$ cat src/rtl/fetch_stage.sv
// fetch_stage: IF stage with IDLE/FETCH/HALTED control and a one-cycle post-flush bubble.
// Define FETCH_SKID_EN to add a one-entry skid buffer behind the IF/ID register.
module fetch_stage (
    input  logic        CLK,
    input  logic        nRST,
    input  logic [31:0] pc_in,
    output logic        pc_wen,
    output logic        imemREN,
    output logic [31:0] imemaddr,
    input  logic        ihit,
    input  logic [31:0] imemload,
    input  logic        flush,
    input  logic        stall,
    input  logic        halt,
    output logic [31:0] instr_out,
    output logic [31:0] npc_out,
    output logic        valid_out
);
    typedef enum logic [1:0] {IDLE, FETCH, HALTED} state_t;
    state_t state;
    logic bubble, accept, out_free;
    assign out_free = !valid_out || !stall;
    assign imemaddr = pc_in;
`ifdef FETCH_SKID_EN
    logic        skid_valid;
    logic [31:0] skid_instr, skid_npc;
    assign imemREN = state == FETCH && !bubble && !flush && !skid_valid;
`else
    assign imemREN = state == FETCH && !bubble && !flush && out_free;
`endif
    assign accept = imemREN && ihit;
    assign pc_wen = accept;
    // bubble holds off the cycle after a flush so the redirected pc_in can settle
    always_ff @(posedge CLK or negedge nRST) begin
        if (!nRST) begin
            state  <= IDLE;
            bubble <= 1'b0;
        end else begin
            bubble <= flush;
            state  <= halt ? HALTED : state == IDLE ? FETCH : state;
        end
    end
`ifdef FETCH_SKID_EN
    always_ff @(posedge CLK or negedge nRST) begin
        if (!nRST) begin
            instr_out  <= '0;
            npc_out    <= '0;
            valid_out  <= 1'b0;
            skid_valid <= 1'b0;
            skid_instr <= '0;
            skid_npc   <= '0;
        end else if (halt || flush) begin
            valid_out  <= 1'b0;
            skid_valid <= 1'b0;
        end else if (out_free) begin
            if (skid_valid) begin
                instr_out  <= skid_instr;
                npc_out    <= skid_npc;
                valid_out  <= 1'b1;
                skid_valid <= 1'b0;
            end else if (accept) begin
                instr_out <= imemload;
                npc_out   <= pc_in + 32'd4;
                valid_out <= 1'b1;
            end else begin
                valid_out <= 1'b0;
            end
        end else if (accept) begin
            skid_instr <= imemload;
            skid_npc   <= pc_in + 32'd4;
            skid_valid <= 1'b1;
        end
    end
`else
    always_ff @(posedge CLK or negedge nRST) begin
        if (!nRST) begin
            instr_out <= '0;
            npc_out   <= '0;
            valid_out <= 1'b0;
        end else if (halt || flush) begin
            valid_out <= 1'b0;
        end else if (accept) begin
            instr_out <= imemload;
            npc_out   <= pc_in + 32'd4;
            valid_out <= 1'b1;
        end else if (!stall) begin
            valid_out <= 1'b0;
        end
    end
`endif
endmodule

$ cat config.mk
export PLATFORM = ihp-sg13g2
export DESIGN_NAME = fetch_stage
export DESIGN_NICKNAME = d
export VERILOG_FILES = /design/src/rtl/fetch_stage.sv
export SDC_FILE = /design/constraint.sdc
export NUM_CORES = 1
export LEC_CHECK = 0
export ABC_AREA = 1
export BUFFER_PORTS_ARGS = -buffer_cell sg13g2_buf_2
export CAP_MARGIN = 40
export CORE_ASPECT_RATIO = 1.1
export CORE_UTILIZATION = 43
export CTS_CLUSTER_SIZE = 5
export DETAILED_ROUTE_END_ITERATION = 7
export GPL_TIMING_DRIVEN = 0
export PLACE_DENSITY = 0.78
export SLEW_MARGIN = 20
export SYNTH_ARGS = -nofsm -noshare
export SYNTH_HDL_FRONTEND = slang
export SYNTH_SLANG_ARGS = --single-unit
$ cat constraint.sdc
create_clock -name CLK -period 2 [get_ports CLK]
set_input_delay 0.4 -clock CLK [delete_from_list [all_inputs] [get_ports CLK]]
set_output_delay 0.4 -clock CLK [all_outputs]
set_load 0.01 [all_outputs]
-- After elaboration in Yosys (flattened, before gate mapping)
Cells that the tools add are included.
Widths: inputs -> output; s select.
- logic and storage cells: 27
- bits in registers: 68
- input bits: 70
- bitwise logic cells: 1
- multiplexer cells: 5
- reductions and logical operators: 13
- $add $sub $neg: 1
- equality and inequality tests: 2
- operators by type and width (kind ; count):
    $add 32x3->32 const B ; 1
    $logic_and 1x1->1 ; 4
    $logic_not 1->1 ; 4
    $mux 2 ; 2
    $mux 1 ; 3
    $ne 3x2->1 const B ; 1
    $eq 2x1->1 const B ; 1
    $logic_not 2->1 ; 1
    $logic_or 1x1->1 ; 2
    $reduce_and 2->1 ; 1
    $reduce_bool 2->1 ; 1
    $not 1->1 ; 1

-- Longest topological paths before layout
Gate-level depths: netlist of the first run.
- word-level depth: 7
- gate-level depth with buffers: 12
- depth with buffers taken out: 12

-- Worst setup path before layout of the first run
OpenSTA, ideal clock, no wires.
- path type: input-to-reg
- start point: in pc_in[4]
- end point: reg npc_out[30]
- data required time: 1.883 ns
- path slack: -0.149 ns
- arrival: 2.031 ns
- stages on the path: 12
- cells stage by stage: nand3_1 -> nor3_2 -> nand4_1 -> nor3_2 -> nand4_1 -> nor3_2 -> nand4_1 -> nor3_2 -> nand3_1 -> nand2b_2 -> nand3_1 -> nand2_1
- word-level cells in the longest chain between the ends: 1
- ends and longest elaborated chain (what ; RTL line ; RTL):
    from (decl) ; 6 ; input logic [31:0] pc_in,
    $add 32x3->32 ; 84 ; npc_out <= pc_in + 32'd4;
    to (signal assigned) ; 84 ;
    to (decl) ; 16 ; output logic [31:0] npc_out,
Every way passes these cells.
A chain may end at the register's enable or synchronous reset.

-- Worst setup path after layout of the first run
Ends and elaborated chain as after synthesis.

==> metrics.cfg, run 1 <==
[worst_setup_path]
startpoint_type = input port
arrival_ps = 2120
rr_worst_depth = 11
cp_max_fo = 5
cp_common_cell = nor3_2
r2r_setup_slack_ps = 270
worstPathRequired_ps = 2210
crit_path_top_delay_cell = nand4_1
crit_path_cell_trace = buf_16 -> nand3_1 -> nor3_2 -> nand4_1 -> buf_2 -> nor3_2 -> nand4_1 -> buf_2 -> nor3_2 -> nand4_1 -> nor3_2 -> nand3_1 -> nand2b_2 -> nand3_1 -> nand2_1
path_class = in -> reg
max_stage_delay_ps = 180
cp-end-kind = flip-flop

[sta]
period_minus_slack_ps = 1910
post-route-period-util = 0.953
rsz0062_at_grt = yes
tns_ps = 0
drv_fanout = 1
max_slew_margin = 0.900
worst_pin_slew_ps = 250
finalHoldWorstSlack_ps = 172
timing.final.max_slew_violations = 0
fin_skew_ps = 1.99
hold_viol = 0
final-setup-viol-count = 0
fmaxAchievable_ghz = 0.525

[floorplanning]
initial_utilization = 0.445
dieArea_sq_um = 22500
taps = 0
rows = 31
die_h_um = 155
fp.coreArea_sq_um = 12800
die_x_um = 145
ioPinCount = 169

[cts]
cts_max_level = 4
cts_buffer_depth = 2
cts_num_sinks = 68
root_buffer = buf_4
clk_pin_slew_ps = 30
clock_latency_ps = 330
cts_buffers = 17
ctsHoldBuffers = 0
cts_tree = done

[grt]
metal4_usage = 0
grt_first_pass_wirelength_um = 20700
grt_overflow = 0
use_metal3 = 0.128
grt_max_degree = 17
busiest_layer = Metal2
use_metal2 = 0.220
grt.total_usage = 0.0838
antenna_found_initial = 0
first_global_vias = 2955

[place]
globalplace.congestion = 0.604
place_inst = 496
place_area_sq_um = 7350
place_hpwl_um = 11200
port_buffers = 168

[pwr]
power_frac_clock = 0.328
cellPowerDensity_nw_per_um2 = 385
pwr-share-comb = 0.066
p_seq_frac = 0.606
power.internal_uw = 2580
switching_share = 0.162
peakVddDrop_mv = 7.99
p_switching_uw = 499
p_leak_uw = 0.352

[yosys]
synth_top_area_share = 0.587
synth_cell_types = 23
synth-seq-cells = 68
syn-num-nets = 377
synth_top_area_cell = dfrbpq_1
avgSynthCellArea_sq_um = 18.5
synth_area_sq_um = 5680
synth_area_leaders = dfrbpq_1, mux2_1, buf_1, nand2_1, o21ai_1
seq_area_frac_synth = 0.587
ys_warn_count = 1
netlist_instances = 307

[run]
drv_cap = 0

[finish]
final_cells = 540
diodes = 0
fin_area_sq_um = 8010
area_growth_pct = 41.1
final_common_cell = buf_2
final-seq-area_sq_um = 3330
layout_common_cells = buf_2, buf_1, dfrbpq_1, inv_1, mux2_1
drive_above_1_share = 0.357
multi_input_area_sq_um = 1870
fill_cells = 673
final_nets = 600

[routing]
routedWlPerCell_um = 25.8
ant_nets = 0
drcViolationCount = 0
wl_um = 13900
via_per_inst = 5.07
drt_pass1_iterations = 4
detailroute.via_count = 2736
drtIter0Drc = 106

[outcome]
violations = max-fanout violations
status = complete, but fails checks

[hold_path]
hold_path.class = in -> reg
worstHoldPathCells = 1

area by class of cell:
class / instances / share of cell area
sequential: 68 / 0.416
timing repair buffer: 204 / 0.234
multi-input combinational: 168 / 0.233
clock buffer: 17 / 0.0489
buffer: 42 / 0.0401
inverter: 29 / 0.0197
clock inverter: 12 / 0.00816
sequential cells by signal, indices dropped and copies added, names as in the netlist:
name,flops
bubble,1
instr_out,32
npc_out,32
state,2
valid_out,1
what timing repair did:
action	CTS	global route
gates resized for setup	0	6
setup buffers	8	7
setup endpoints to repair	8	6
pin swaps	5	9
cell families after synthesis:
logic type / after synthesis / synth area share
buf+inv: 71 / 0.0844
xor+xnor: 13 / 0.0332
compound gates: 36 / 0.0582
mux: 34 / 0.109
flops: 68 / 0.587
simple gates: 85 / 0.129
stage by stage:
| stage | utilization | setup WS, ps | power (uW) |
|---|---|---|---|
| 4_1_cts | 0.616 | 27.5 | 3090 |
| 2_1_floorplan | - | -149 | 1950 |
| 3_3_place_gp | 0.564 | -624 | 2070 |
| 6_report | 0.627 | 94.7 | 3080 |
| 3_5_place_dp | 0.576 | -697 | 2080 |
| 5_1_grt | 0.627 | -55.7 | 3180 |
metal layers:
layer   share of wire  routed length (um)
Metal5              0                   0
Metal4          0.012                 163
Metal3           0.42                5880
Metal2           0.57                7890
power groups by stage:
stage / combinational (uW) / sequential (uW) / clock [uW]
global placement: 186 / 1890 / 0
finish: 205 / 1870 / 1010
global route: 224 / 1870 / 1090
floorplan: 57.2 / 1890 / 0
detailed placement: 198 / 1890 / 0
CTS: 199 / 1870 / 1020
synthesized netlist by cell type:
master    count
buf_8         1
and2_1        3
a21o_1        1
nor3_1        2
xnor2_1      10
dfrbpq_1     68
nand3_1      11
o21ai_1      18
nand2_1      33
nand4_1       4
or2_1         1
a21oi_1      17
xor2_1        3
and3_1        1
mux2_1       34
nor3_2        4
nand2b_1      5
nor2_1       18
nand2b_2      1
buf_1        41
nor4_1        1
nand3b_1      1
inv_1        29
worst max-delay path, delay by kind of cell:
kind | cells | cell delay [ps]
buffers and inverters | 3 | 290
AND/OR/NAND/NOR | 12 | 1430
path summary, 6_finish.rpt:
| path | to | start |
|---|---|---|
| max reg2reg | npc_out[25] | state[1] |
| min reg2reg | state[0] | state[0] |
| max in group asynchronous | bubble | nRST |
| min in group asynchronous | instr_out[12] | nRST |
| min | bubble | flush |
| max | npc_out[30] | pc_in[4] |
(Power assumes the default switching activity.)
==> run 2, diff against run 1 <==
--- a/config.mk
+++ b/config.mk
@@ -5,7 +5,6 @@
 export SDC_FILE = /design/constraint.sdc
 export NUM_CORES = 1
 export LEC_CHECK = 0
-export ABC_AREA = 1
 export BUFFER_PORTS_ARGS = -buffer_cell sg13g2_buf_2
 export CAP_MARGIN = 40
 export CORE_ASPECT_RATIO = 1.1
==> run 2 against run 1 <==
Against the previous run: the flow still finishes with violations (max-fanout violations); combinational power is 2% lower; core utilization is 1.1 points lower; final area hardly changed; critical path depth is 6 lower; non-clock buffer count is 9 lower; hold slack worse by 2.1 ps; via count is 1.4% higher.
==> metrics.cfg, run 2 <==
[outcome]
status = complete, but fails checks  ; unchanged
violations = max-fanout violations  ; unchanged

[hold_path]
hold_path.class = in -> reg  ; unchanged
worstHoldPathCells = 1  ; unchanged
min_to = bubble  ; unchanged
hp-start = flush  ; unchanged

[sta]
fin_skew_ps = 3.21  ; was 1.99 ps
drv_fanout = 1  ; unchanged
final-setup-viol-count = 0  ; unchanged
timing.final.max_slew_violations = 0  ; unchanged
period_minus_slack_ps = 1610  ; was 1910 ps
worst_pin_slew_ps = 287  ; was 250 ps
fmaxAchievable_ghz = 0.620  ; was 0.525 GHz
hold_viol = 0  ; unchanged
setup_slack_ps = 386  ; was 94.7 ps
tns_ps = 0  ; unchanged
max_slew_margin = 0.886  ; was 0.900
post-route-period-util = 0.807  ; was 0.953
rsz0062_at_grt = no  ; was yes

[yosys]
synth_area_sq_um = 5850  ; was 5680 sq um
syn-num-nets = 364  ; was 377
synth_area_leaders = dfrbpq_1, mux2_1, xor2_1, o21ai_1, nand2_1  ; was dfrbpq_1, mux2_1, buf_1, nand2_1, o21ai_1
netlist_instances = 294  ; was 307
synth_top_area_share = 0.569  ; was 0.587
synth_flop_cell = dfrbpq_1  ; unchanged
synth_top_area_cell = dfrbpq_1  ; unchanged
avgSynthCellArea_sq_um = 19.9  ; was 18.5 sq um
ys_warn_count = 1  ; unchanged
ys_top_cells_by_count = dfrbpq_1, nand2_1, mux2_1, buf_1, o21ai_1  ; was dfrbpq_1, buf_1, mux2_1, nand2_1, inv_1
synth_cell_types = 23  ; unchanged
synth-seq-cells = 68  ; unchanged
synth_most_common_cell = dfrbpq_1  ; unchanged
seq_area_frac_synth = 0.569  ; was 0.587

[finish]
final_core_util = 0.616  ; was 0.627
layout_common_cells = buf_2, dfrbpq_1, buf_1, nand2_1, mux2_1  ; was buf_2, buf_1, dfrbpq_1, inv_1, mux2_1
final_common_cell = buf_2  ; unchanged
top_regs = instr_out x32, npc_out x32, state x2  ; unchanged
diodes = 0  ; unchanged
drive_above_1_share = 0.386  ; was 0.357
area_growth_pct = 36.8  ; was 41.1%
final_cells = 515  ; was 540
final_nets = 575  ; was 600
fin_area_sq_um = 8010  ; about the same

[routing]
drcViolationCount = 0  ; unchanged
wl_um = 14600  ; was 13,900 um
metal2_length_um = 7770  ; was 7890 um
routedWlPerCell_um = 28.4  ; was 25.8 um
via_per_inst = 5.39  ; was 5.07
drt_pass1_iterations = 4  ; unchanged
drtIter0Drc = 117  ; was 106
route.metal4.wl_um = 143  ; was 163 um
ant_nets = 0  ; unchanged
detailroute.via_count = 2775  ; was 2,736
wl_metal3_um = 6740  ; was 5880 um

[pwr]
power.internal_uw = 2590  ; was 2580 uW
power_frac_clock = 0.326  ; was 0.328
p_switching_uw = 495  ; was 499 uW
switching_share = 0.160  ; was 0.162
pwr-share-comb = 0.065  ; was 0.066
p_seq_frac = 0.609  ; was 0.606
p_leak_uw = 0.366  ; was 0.352 uW
peakVddDrop_mv = 6.11  ; was 7.99 mV
cellPowerDensity_nw_per_um2 = 385  ; about the same

[floorplanning]
ioPinCount = 169  ; unchanged
initial_utilization = 0.450  ; was 0.445
die_x_um = 146  ; was 145 um
taps = 0  ; unchanged
die_h_um = 157  ; was 155 um
dieArea_sq_um = 23000  ; was 22,500 sq um
rows = 31  ; unchanged
fp.coreArea_sq_um = 13000  ; was 12,800 sq um

[worst_setup_path]
cp-startpoint = valid_out  ; was pc_in[4]
worstReg2RegEnd = npc_out[30]  ; was npc_out[25]
crit_path_cell_trace = and2_1 -> nor4_1 -> nand3_1 -> buf_1 -> buf_4 -> buf_1 -> buf_4 -> buf_1 -> o21ai_1  ; was buf_16 -> nand3_1 -> nor3_2 -> nand4_1 -> buf_2 -> nor3_2 -> nand4_1 -> buf_2 -> nor3_2 -> nand4_1 -> nor3_2 -> nand3_1 -> nand2b_2 -> nand3_1 -> nand2_1
cp_common_cell = buf_1  ; was nor3_2
cp-end-kind = flip-flop  ; unchanged
r2r-start = valid_out  ; was state[1]
max_stage_delay_ps = 260  ; was 180 ps
startpoint_type = flip-flop  ; was input port
arrival_ps = 1810  ; was 2120 ps
crit_path_top_delay_cell = nor4_1  ; was nand4_1
path_class = reg -> reg  ; was in -> reg
r2r_setup_slack_ps = 390  ; was 270 ps
cp_max_fo = 8  ; was 5
worstPathRequired_ps = 2200  ; was 2210 ps
rr_worst_depth = 9  ; was 11

[run]
drv_cap = 0  ; unchanged

[grt]
grt_overflow = 0  ; unchanged
grt.total_usage = 0.0867  ; was 0.0838
grt_first_pass_wirelength_um = 21700  ; was 20,700 um
grt_max_degree = 17  ; unchanged
antenna_found_initial = 0  ; unchanged
first_global_vias = 2943  ; was 2,955

[cts]
post-cts-setup-buffers = 0  ; was 8
post_cts_resized = 0  ; unchanged
clk_pin_slew_ps = 30  ; about the same
cts_max_level = 4  ; unchanged
cts_buffer_depth = 2  ; unchanged
root_buffer = buf_4  ; unchanged
clock_latency_ps = 330  ; about the same
cts_num_sinks = 68  ; unchanged
cts_tree = done  ; unchanged
ctsHoldBuffers = 0  ; unchanged
cts_buffers = 17  ; unchanged

[place]
globalplace.congestion = 0.575  ; was 0.604
dpl_worst_slack_ps = 102  ; was -697 ps
place_inst = 486  ; was 496
place_hpwl_um = 11900  ; was 11,200 um
place_area_sq_um = 7550  ; was 7350 sq um
port_buffers = 168  ; unchanged

-- run 2: power groups by stage --
| stage | clock, uW | sequential (uW) | combinational, uW |
|---|---|---|---|
| global placement | 0 | 1900 | 190 |
| finish | 1010 | 1880 | 201 |
| detailed placement | 0 | 1900 | 201 |
| CTS | 1030 | 1880 | 203 |
| floorplan | 0 | 1900 | 57.5 |
| global route | 1100 | 1880 | 219 |
-- run 2: cell families after synthesis --
kind of cell    after synthesis  synth area share
mux                          34             0.105
flops                        68             0.569
buf+inv                      47            0.0729
xor+xnor                     29            0.0719
simple gates                 85             0.132
compound gates               31            0.0481
-- run 2: worst max-delay path by stage --
stage | slack [ps] | cells after the start | to
3_3_place_gp | 330 | 7 | npc_out[21]
3_5_place_dp | 100 | 11 | npc_out[22]
5_1_grt | 220 | 9 | npc_out[10]
4_1_cts | 350 | 9 | npc_out[30]
6_report | 390 | 9 | npc_out[30]
2_1_floorplan | 600 | 8 | npc_out[22]
-- run 2: layout make-up --
type                    count  area [sq um]
clock buffers              17           392
inverters                   2          10.9
fillers                   679          4990
flip-flops and latches     68          3330
multi-input cells         179          2090
clock inverters            12          65.3
repair buffers            192          1700
plain buffers              45           415
-- run 2: per-stage QoR --
step	hold WS (ps)	total power [uW]
after CTS	157	3110
after global routing	141	3200
after detailed placement	277	2100
after global placement	272	2090
after floorplan	260	1960
final	170	3090
-- run 2: critical path: cells and delay by family, from the launching register on --
family | cells | cell delay [ps]
buffers and inverters | 5 | 660
AND/OR/NAND/NOR | 3 | 500
flip-flops | 1 | 180
AO/OA/AOI/OAI | 1 | 130
-- run 2: routing by layer --
metal	track usage	vias to the layer above	share of wire
Metal1	-	1467	-
Metal2	0.220	1270	0.53
Metal3	0.138	38	0.46
Metal4	0	0	0.0098
Metal5	0	-	0
==> run 3, diff against run 2 <==
--- a/config.mk
+++ b/config.mk
@@ -8,11 +8,11 @@
 export BUFFER_PORTS_ARGS = -buffer_cell sg13g2_buf_2
 export CAP_MARGIN = 40
 export CORE_ASPECT_RATIO = 1.1
-export CORE_UTILIZATION = 43
+export CORE_UTILIZATION = 48
 export CTS_CLUSTER_SIZE = 5
 export DETAILED_ROUTE_END_ITERATION = 7
 export GPL_TIMING_DRIVEN = 0
-export PLACE_DENSITY = 0.78
+export PLACE_DENSITY = 0.82
 export SLEW_MARGIN = 20
 export SYNTH_ARGS = -nofsm -noshare
 export SYNTH_HDL_FRONTEND = slang
==> constraint.sdc (replaced) <==
create_clock -name CLK -period 1.65 [get_ports CLK]
set_input_delay 0.33 -clock CLK [delete_from_list [all_inputs] [get_ports CLK]]
set_output_delay 0.33 -clock CLK [all_outputs]
set_load 0.01 [all_outputs]
==> run 3 against run 2 <==
Against the previous run: the flow still finishes with violations (max-fanout violations); routed wire length is 5.5% lower; total power is 21% higher; non-clock buffer count fell by 1; final area about the same; setup slack got worse by 200 ps; core utilization up 5.9 points; critical path depth unchanged; clock power up 20%; hold slack lost 69 ps; global-route usage increased by 0.34 points; maximum frequency increased by 10%.
==> metrics.cfg, run 3 (synthesized netlist as in run 2, its figures left out) <==
[routing]
wl_metal3_um = 6160  ; was 6740 um
drcViolationCount = 0  ; unchanged
route.metal4.wl_um = 247  ; was 143 um
drt_pass1_iterations = 4  ; unchanged
metal2_length_um = 7450  ; was 7770 um
wl_um = 13800  ; was 14,600 um
detailroute.via_count = 2750  ; was 2,775
drtIter0Drc = 116  ; was 117
via_per_inst = 5.35  ; was 5.39
ant_nets = 0  ; unchanged
routedWlPerCell_um = 26.9  ; was 28.4 um

[worst_setup_path]
rr_worst_depth = 9  ; unchanged
path_class = reg -> reg  ; unchanged
cp_common_cell = buf_1  ; unchanged
crit_path_cell_trace = and2_1 -> nor4_2 -> nand3_1 -> buf_1 -> buf_4 -> buf_1 -> buf_4 -> buf_1 -> o21ai_1  ; was and2_1 -> nor4_1 -> nand3_1 -> buf_1 -> buf_4 -> buf_1 -> buf_4 -> buf_1 -> o21ai_1
cp_max_fo = 8  ; unchanged
worstPathRequired_ps = 1840  ; was 2200 ps
worstReg2RegEnd = npc_out[12]  ; was npc_out[30]
crit_path_top_delay_cell = dfrbpq_1  ; was nor4_1
max_stage_delay_ps = 170  ; was 260 ps
r2r_setup_slack_ps = 190  ; was 390 ps
startpoint_type = flip-flop  ; unchanged
cp-end-kind = flip-flop  ; unchanged
crit_family = buffers and inverters  ; unchanged
r2r-start = valid_out  ; unchanged
arrival_ps = 1660  ; was 1810 ps
cp_num_buf_inv = 5  ; unchanged

[grt]
grt.total_usage = 0.0901  ; was 0.0867
antenna_found_initial = 0  ; unchanged
first_global_vias = 2861  ; was 2,943
grt_max_degree = 17  ; unchanged
grt_first_pass_wirelength_um = 20600  ; was 21,700 um
grt_overflow = 0  ; unchanged

[finish]
final_common_cell = buf_2  ; unchanged
fill_cells = 574  ; was 679
diodes = 0  ; unchanged
top_regs = instr_out x32, npc_out x32, state x2  ; unchanged
area_growth_pct = 36.9  ; was 36.8%
layout_common_cells = buf_2, dfrbpq_1, buf_1, nand2_1, mux2_1  ; unchanged
final_nets = 574  ; was 575
final_core_util = 0.675  ; was 0.616
drive_above_1_share = 0.389  ; was 0.386

[floorplanning]
initial_utilization = 0.493  ; was 0.450
rows = 30  ; was 31
die_x_um = 140  ; was 146 um
ioPinCount = 169  ; unchanged
taps = 0  ; unchanged
fp.coreArea_sq_um = 11900  ; was 13,000 sq um
die_h_um = 151  ; was 157 um
dieArea_sq_um = 21200  ; was 23,000 sq um

[sta]
hold_viol = 0  ; unchanged
max_slew_margin = 0.904  ; was 0.886
timing.final.max_slew_violations = 0  ; unchanged
post-route-period-util = 0.888  ; was 0.807
rsz0062_at_grt = no  ; unchanged
worst_pin_slew_ps = 241  ; was 287 ps
drv_fanout = 1  ; unchanged
fin_skew_ps = 2.71  ; was 3.21 ps
finalHoldWorstSlack_ps = 102  ; was 170 ps
fmaxAchievable_ghz = 0.683  ; was 0.620 GHz
period_minus_slack_ps = 1460  ; was 1610 ps
setup_slack_ps = 185  ; was 386 ps
final-setup-viol-count = 0  ; unchanged

[place]
dpl_worst_slack_ps = -187  ; was 102 ps
globalplace.congestion = 0.565  ; was 0.575
place_hpwl_um = 11500  ; was 11,900 um
port_buffers = 168  ; unchanged

[cts]
clk_pin_slew_ps = 30  ; about the same
cts_tree = done  ; unchanged
cts_buffers = 17  ; unchanged
root_buffer = buf_4  ; unchanged
cts_max_level = 4  ; unchanged
cts_num_sinks = 68  ; unchanged
cts_buffer_depth = 2  ; unchanged
ctsHoldBuffers = 0  ; unchanged
clock_latency_ps = 330  ; about the same

[pwr]
cellPowerDensity_nw_per_um2 = 466  ; was 385 nW/um^2
p_leak_uw = 0.301  ; was 0.366 uW
p_total_uw = 3730  ; was 3090 uW
peakVddDrop_mv = 8.34  ; was 6.11 mV

[outcome]
status = complete, but fails checks  ; unchanged
violations = max-fanout violations  ; unchanged

[hold_path]
hold_path.class = in -> reg  ; unchanged
worstHoldPathCells = 1  ; unchanged
min_to = bubble  ; unchanged
hp-start = flush  ; unchanged

[run]
drv_cap = 0  ; unchanged

==> run 3: cell count changes in the layout (fill, tap and decap cells not counted), sizes merged <==
cell,change
buf,-1
==> run 3: worst register-to-register path, stage by stage (launching register included) <==
cell      delay [ps]
dfrbpq_1         170
and2_1            90
nor4_2           170
nand3_1          110
buf_1            120
buf_4            100
buf_1            160
buf_4            120
buf_1            140
o21ai_1          140
==> run 3: what timing repair did <==
item	CTS	global route
endpoints found under the setup margin	0	26
endpoints found under the hold margin	0	0
setup buffers	0	0
resized for setup	0	1
==> run 3: layer usage <==
metal   vias to the layer above  share of wire  GRT usage
Metal2                     1247           0.54      0.230
Metal3                       38           0.44      0.141
Metal1                     1465              -          -
Metal5                        -              0          0
Metal4                        0          0.018   0.000905
==> run 3: stage by stage <==
step	cell area [sq um]	TNS, ps	instances
global route	8010	0	514
floorplan	5850	0	294
CTS	8000	0	514
detailed placement	7540	-3020	485
finish	8010	0	514
global placement	7380	0	462
==> run 3: how the worst max path moves through the flow <==
stage	from	to	slack, ps	depth (start not counted)
floorplan	flush	npc_out[22]	320	8
global placement	pc_in[2]	npc_out[24]	70	7
detailed placement	pc_in[2]	npc_out[19]	-190	9
CTS	valid_out	npc_out[12]	80	9
global route	valid_out	npc_out[9]	40	9
finish	valid_out	npc_out[12]	190	9
==> run 3: area by class of cell <==
| cell class | instances | area, sq um | share of cell area |
|---|---|---|---|
| repair buffers | 191 | 1690 | 0.211 |
| flip-flops and latches | 68 | 3330 | 0.416 |
| inverters | 2 | 10.9 | 0.00136 |
| multi-input cells | 179 | 2100 | 0.263 |
| plain buffers | 45 | 415 | 0.0519 |
| clock inverters | 12 | 65.3 | 0.00815 |
| clock buffers | 17 | 392 | 0.0489 |
==> run 3: power by group <==
part,internal (uW),total [uW],switching [uW]
clock,751,1210,463
sequential,2270,2280,10.2
combinational,121,241,120
total,3140,3730,593
